<file path="config.mk">
export PLATFORM = asap7
export DESIGN_NAME = mov_seq_flat
export DESIGN_NICKNAME = d
export VERILOG_FILES = /design/src/rtl/mov_seq_if.sv /design/src/rtl/mov_seq.sv /design/src/flat_wrapper.sv
export SDC_FILE = /design/constraint.sdc
export NUM_CORES = 1
export LEC_CHECK = 0
export ABC_AREA = 1
export BUFFER_PORTS_ARGS = -buffer_cell BUFx3_ASAP7_75t_R
export CAP_MARGIN = 20
export CELL_PAD_IN_SITES_DETAIL_PLACEMENT = 0
export CELL_PAD_IN_SITES_GLOBAL_PLACEMENT = 1
export CORE_UTILIZATION = 30
export CORNER = TC
export DETAILED_ROUTE_END_ITERATION = 8
export PLACE_DENSITY = 0.68
export RECOVER_POWER = 25
export SYNTH_ARGS = -nofsm -noshare
export SYNTH_HDL_FRONTEND = slang
export SYNTH_SLANG_ARGS = --single-unit
</file>
<file path="constraint.sdc">
# times in ps, capacitances in fF
create_clock -name clk -period 380 [get_ports clk]
set_input_delay 76 -clock clk [delete_from_list [all_inputs] [get_ports clk]]
set_output_delay 76 -clock clk [all_outputs]
set_load 0.5 [all_outputs]
</file>
<file path="src/rtl/mov_seq_if.sv">
// Decoder <-> move-sequencer handshake and register-file control bundle.
interface mov_seq_if #(
  parameter int REG_ADDR_W = 3
);
  logic                  start;
  logic [1:0]            mode;
  logic [REG_ADDR_W-1:0] src;
  logic [REG_ADDR_W-1:0] dst;
  logic [REG_ADDR_W-1:0] src_sel;
  logic                  src_oe;
  logic                  imm_oe;
  logic [REG_ADDR_W-1:0] dst_sel;
  logic                  dst_we;
  logic                  pc_inc;
  logic                  busy;
  logic                  done;
  logic                  err;

  // decoder side
  modport master (
    output start, mode, src, dst,
    input  src_sel, src_oe, imm_oe, dst_sel, dst_we, pc_inc, busy, done, err
  );

  // sequencer side
  modport slave (
    input  start, mode, src, dst,
    output src_sel, src_oe, imm_oe, dst_sel, dst_we, pc_inc, busy, done, err
  );
endinterface

</file>
<file path="src/rtl/mov_seq.sv">
// Move-class register-transfer sequencer: MOV, MOVI and SWAP via scratch reg.
// All outputs decode registered state and captured fields only.
module mov_seq #(
  parameter int REG_ADDR_W = 3,
  parameter int WE_CYC     = 1,
  parameter int TMP_IDX    = 7
) (
  input  logic     clk,
  input  logic     reset,
  mov_seq_if.slave bus
);
  localparam logic [1:0]            M_MOV  = 2'b00;
  localparam logic [1:0]            M_MOVI = 2'b01;
  localparam logic [1:0]            M_SWAP = 2'b10;
  localparam logic [1:0]            M_ILL  = 2'b11;
  localparam logic [REG_ADDR_W-1:0] TMP    = REG_ADDR_W'(TMP_IDX);
  localparam logic [7:0]            W8     = 8'(WE_CYC);

  typedef enum logic [2:0] {IDLE, FETCH, XFER, HOLD, REL, PCINC, DONE, RECOV} state_t;

  state_t                state, nxt;
  logic [1:0]            mode_q;
  logic [REG_ADDR_W-1:0] src_q, dst_q;
  logic                  rej_q;
  logic [1:0]            step;
  logic [7:0]            cnt;
  logic                  rej_in;

  // Instruction is rejected before any transfer if it is illegal or would
  // clobber the scratch register during a swap.
  assign rej_in = (bus.mode == M_ILL) ||
                  ((bus.mode == M_SWAP) && ((bus.src == TMP) || (bus.dst == TMP)));

  // Next-state decode.
  always_comb begin
    nxt = state;
    case (state)
      IDLE:  if (bus.start) begin
               if (rej_in)                nxt = PCINC;
               else if (bus.mode == M_MOVI) nxt = FETCH;
               else                       nxt = XFER;
             end
      FETCH: nxt = XFER;
      XFER:  if (cnt == 8'd1) nxt = HOLD;
      HOLD:  nxt = REL;
      REL:   nxt = ((mode_q == M_SWAP) && (step != 2'd2)) ? XFER : PCINC;
      PCINC: nxt = DONE;
      DONE:  nxt = RECOV;
      RECOV: nxt = IDLE;
      default: nxt = IDLE;
    endcase
  end

  // State, captured instruction fields, pulse-width and swap-step counters.
  always_ff @(posedge clk or posedge reset) begin
    if (reset) begin
      state  <= IDLE;
      mode_q <= '0;
      src_q  <= '0;
      dst_q  <= '0;
      rej_q  <= 1'b0;
      step   <= '0;
      cnt    <= '0;
    end else begin
      state <= nxt;
      if ((state == IDLE) && bus.start) begin
        mode_q <= bus.mode;
        src_q  <= bus.src;
        dst_q  <= bus.dst;
        rej_q  <= rej_in;
        step   <= '0;
      end
      if ((nxt == XFER) && (state != XFER)) cnt <= W8;
      else if (state == XFER)               cnt <= cnt - 8'd1;
      if ((state == REL) && (nxt == XFER))  step <= step + 2'd1;
    end
  end

  // Output decode; selects are only driven while a transfer is in flight.
  always_comb begin
    bus.src_sel = '0;
    bus.dst_sel = '0;
    bus.src_oe  = 1'b0;
    bus.imm_oe  = 1'b0;
    bus.dst_we  = 1'b0;
    bus.pc_inc  = (state == FETCH) || (state == PCINC);
    bus.busy    = (state != IDLE);
    bus.done    = (state == DONE);
    bus.err     = (state == DONE) && rej_q;
    if ((state == XFER) || (state == HOLD) || (state == REL)) begin
      if (mode_q == M_SWAP) begin
        case (step)
          2'd0:    begin bus.src_sel = src_q; bus.dst_sel = TMP;   end
          2'd1:    begin bus.src_sel = dst_q; bus.dst_sel = src_q; end
          default: begin bus.src_sel = TMP;   bus.dst_sel = dst_q; end
        endcase
      end else begin
        // MOVI has no source register; its operand comes off the immediate bus.
        bus.src_sel = (mode_q == M_MOVI) ? '0 : src_q;
        bus.dst_sel = dst_q;
      end
    end
    if ((state == XFER) || (state == HOLD)) begin
      bus.src_oe = (mode_q != M_MOVI);
      bus.imm_oe = (mode_q == M_MOVI);
    end
    bus.dst_we = (state == XFER);
  end
endmodule

</file>
<file path="src/flat_wrapper.sv">
// flat-port wrapper written by rule: the top's interface ports become plain ports
module mov_seq_flat 
#(
  parameter int REG_ADDR_W = 3,
  parameter int WE_CYC     = 1,
  parameter int TMP_IDX    = 7
)
  (clk, reset, bus_start, bus_mode, bus_src, bus_dst, bus_src_sel, bus_src_oe, bus_imm_oe, bus_dst_sel, bus_dst_we, bus_pc_inc, bus_busy, bus_done, bus_err);
  mov_seq_if #(.REG_ADDR_W(REG_ADDR_W)) bus_i ();
  input  logic clk;
  input  logic reset;
  input wire logic [$bits(bus_i.start)-1:0] bus_start;
  input wire logic [$bits(bus_i.mode)-1:0] bus_mode;
  input wire logic [$bits(bus_i.src)-1:0] bus_src;
  input wire logic [$bits(bus_i.dst)-1:0] bus_dst;
  output wire logic [$bits(bus_i.src_sel)-1:0] bus_src_sel;
  output wire logic [$bits(bus_i.src_oe)-1:0] bus_src_oe;
  output wire logic [$bits(bus_i.imm_oe)-1:0] bus_imm_oe;
  output wire logic [$bits(bus_i.dst_sel)-1:0] bus_dst_sel;
  output wire logic [$bits(bus_i.dst_we)-1:0] bus_dst_we;
  output wire logic [$bits(bus_i.pc_inc)-1:0] bus_pc_inc;
  output wire logic [$bits(bus_i.busy)-1:0] bus_busy;
  output wire logic [$bits(bus_i.done)-1:0] bus_done;
  output wire logic [$bits(bus_i.err)-1:0] bus_err;
  assign bus_i.start = bus_start;
  assign bus_i.mode = bus_mode;
  assign bus_i.src = bus_src;
  assign bus_i.dst = bus_dst;
  assign bus_src_sel = bus_i.src_sel;
  assign bus_src_oe = bus_i.src_oe;
  assign bus_imm_oe = bus_i.imm_oe;
  assign bus_dst_sel = bus_i.dst_sel;
  assign bus_dst_we = bus_i.dst_we;
  assign bus_pc_inc = bus_i.pc_inc;
  assign bus_busy = bus_i.busy;
  assign bus_done = bus_i.done;
  assign bus_err = bus_i.err;
  mov_seq #(.REG_ADDR_W(REG_ADDR_W), .WE_CYC(WE_CYC), .TMP_IDX(TMP_IDX)) u_core (.clk(clk), .reset(reset), .bus(bus_i));
endmodule
</file>
==> results.yml <==
outcome:
  status: "finished clean"
global_routing:
  grt_use_total_pct: 4.53
  grt_pass1_vias: 1500
  overflow: 0
  grt_pass1_wl_um: 663
  grt_max_degree: 23
setup_path:
  critPathBufInv: 2
  crit_path_top_delay_cell: "DFFASRHQNx1"
  critPathMaxFanout: 6
  worstPathArrival_ps: 290
  cp_top_family: "flip-flops"
  cp_data_required_time_ps: 304
  start_kind: "flop"
  cpPeakStageDelay_ps: 92
  path_class: "reg2out"
  r2r_setup_slack_ps: 80
  path_cells: "INVx2 > AND3x2 > AO21x1 > OA211x2 > BUFx3"
  endpoint_kind: "primary output"
final_layout:
  diodes: 0
  nets: 235
  drive_gt1_share_pct: 29.1
  syn2layout_area_growth_pct: 21.1
  final_core_util_pct: 37.2
cts:
  cts_resized: 0
  holdBufCountCts: 0
  cts.sinks: 22
  numCtsBuffers: 3
  cts.clk_slew.worst_paths_ps: 41
  cts_tree: "built"
  clock_latency_ps: 50
  h-tree-depth: 1
  clk_path_buf_depth: 2
  post-cts-setup-buffers: 0
  cts.root.buffer_cell: "BUFx2"
route:
  drtPass1Iterations: 3
  vias_per_cell: 5.38
  route.detailed.drc: 0
  wire_per_inst_um: 1.41
  routed_wl_um: 406
  postRouteAntennaNets: 0
  vias: 1544
  first_iter_violations: 27
logic_synthesis:
  syn_inst: 175
  synth_area_um2: 23.1
  synth.largest_area_cell: "DFFASRHQNx1"
  netlist.area_leader.share_pct: 36.1
  yosysSeqAreaShare_pct: 36.1
  dominantRegCellSynth: "DFFASRHQNx1"
  ys_types: 35
  syn_area_per_cell_um2: 0.132
  async_flop_share_pct: 100
  yosys-top-cells-area: "DFFASRHQNx1 36%, NAND2x1 6.1%, INVx1 5.9%"
  yosys_register_bits: 22
  ys.warnings.count: 1
sta:
  setup_slack_ps: 14.0
  fmax_mhz: 2730
  final_max_slew_viol_count: 0
  worstMarginPinSlew_ps: 186
  finClkSkew_ps: 5.12
  slew_headroom_pct: 41.8
  rsz0062_at_grt: "no"
  hold_viol_final: 0
  fin_crit_ps: 366
  tns_ps: 0
  finalCritPeriodShare_pct: 96.3
  setup_viol: 0
power:
  power.density_nw_per_um2: 17000
  clockPowerShare_pct: 6.6
  pwr-share-comb_pct: 65.1
  vdd_ir_drop_max_mv: 3.32
  leakagePower_nw: 19.1
  seqPwrFrac_pct: 28.3
  intPower_uw: 256
  power.switching_uw: 220
  p_sw_share_pct: 46.2
die:
  die_area_um2: 116
  num_rows: 32
  initial_core_util_pct: 30.7
  die_x_um: 10.8
  io_pins: 24
  core_area_um2: 75.1
  die_y_um: 10.8
placed_design:
  gp_congestion: 0.516
  pre_cts_ws_ps: 62.5
  dpl.hpwl_um: 337
  portBuffers: 23
hold_path:
  hold_path_class: "in2reg"
flow_run:
  drv_cap: 0
## cell usage after synthesis, drive strengths merged, types with 2 or more instances
master     count
NAND2         20
XOR2           4
NOR3           3
DFFASRHQN     22
OA211          6
NAND3          5
OR3            7
AND2           5
AND3          13
INV           36
AOI21          4
OAI21          7
BUF            4
AO21          12
NOR2          16
AOI22          2
OA21           3
## routing by layer
layer / wire, um / track usage (%)
M5: 13 / 1.27
M7: 0 / 0
M2: 155 / 9.32
M3: 214 / 10.0
M4: 23 / 1.26
M6: 0 / 0
## flip-flops by register name, indices dropped and copies added, names as in the netlist
register	count
u_core.cnt	8
u_core.dst_q	3
u_core.mode_q	2
u_core.rej_q	1
u_core.src_q	3
u_core.state	3
u_core.step	2
## worst register-to-register path, delay by kind of cell (launching register included)
| kind | cells | stage delay, ps |
|---|---|---|
| buf+inv | 2 | 45 |
| simple gates | 5 | 114 |
| compound gates | 2 | 44 |
| flops | 1 | 80 |
## final timing paths
| check | startpoint | to | cells past startpoint |
|---|---|---|---|
| max in group asynchronous | reset | u_core.step[0]$_DFFE_PP0P_ | 2 |
| worst max register to register | u_core.step[1]$_DFFE_PP0P_ | u_core.cnt[2]$_DFFE_PP0P_ | 9 |
| worst max-delay path | u_core.state[2]$_DFF_PP0_ | bus_dst_sel[1] | 5 |
| worst min register to register | u_core.step[1]$_DFFE_PP0P_ | u_core.step[1]$_DFFE_PP0P_ | 1 |
| min in group asynchronous | reset | u_core.cnt[6]$_DFFE_PP0P_ | 2 |
| worst min-delay path | bus_src[0] | u_core.src_q[0]$_DFFE_PP0P_ | 3 |
## cell families after synthesis
family / Yosys count / share of synthesized area [%]
AO/OA/AOI/OAI: 37 / 17.7
XOR/XNOR: 4 / 2.78
buffers and inverters: 40 / 10.2
flip-flops: 22 / 36.1
other: 1 / 0.189
AND/OR/NAND/NOR: 71 / 33.0
## layout by cell type, fill, tap and decap left out
cell         netlist  routed
OR2x2              1       1
AND4x1             1       1
AOI211x1           1       1
AND3x2             1       1
AND3x1            12      12
NOR3x1             1       1
OAI22x1            1       1
OA211x2            6       6
NAND2x2            4       4
XOR2x2             4       4
BUFx3              0      25
BUFx6f             1       1
AOI22x1            2       2
OR3x1              7       7
NAND3x1            4       4
NOR2x2             2       2
OAI21x1            7       7
BUFx2              1       4
AND2x2             4       4
DFFASRHQNx1       22      22
INVx8              1       1
AND2x4             1       1
AO21x1            12      12
INVx1             31      31
NAND3x2            1       1
AO22x1             1       1
NOR2x1            14      14
AOI21x1            4       4
TIEHIx1            1      22
INVx3              2       3
NOR3x2             2       2
NAND2x1           16      16
OA21x2             3       3
INVx2              2       2
## through the flow
stage	std cells	area [um^2]	hold WS, ps	total power [mW]
final	287	28.0	53.4	0.476
after global routing	287	28.0	51.2	0.498
after CTS	284	27.7	52.7	0.472
after detailed placement	280	27.4	69.6	0.442
after global placement	280	27.4	70.2	0.440
after floorplan	196	24.0	65.1	0.396
## final cells by class
cell class              instances  area, um^2
inverters                      36        1.76
well taps                      64        1.87
flip-flops and latches         22        8.34
multi-input cells             112        12.3
clock inverters                 1      0.0729
tie cells                      22       0.962
clock buffers                   3       0.219
repair buffers                 27        2.41
fillers                       398        47.1
## power groups by stage
stage / Combinational [mW] / Clock (mW) / Sequential, mW
5_1_grt: 0.327 / 0.0338 / 0.137
3_3_place_gp: 0.298 / 0 / 0.143
4_1_cts: 0.299 / 0.0321 / 0.141
6_report: 0.310 / 0.0314 / 0.135
2_1_floorplan: 0.267 / 0 / 0.130
3_5_place_dp: 0.299 / 0 / 0.143
Power figures use the tool's default switching activity.
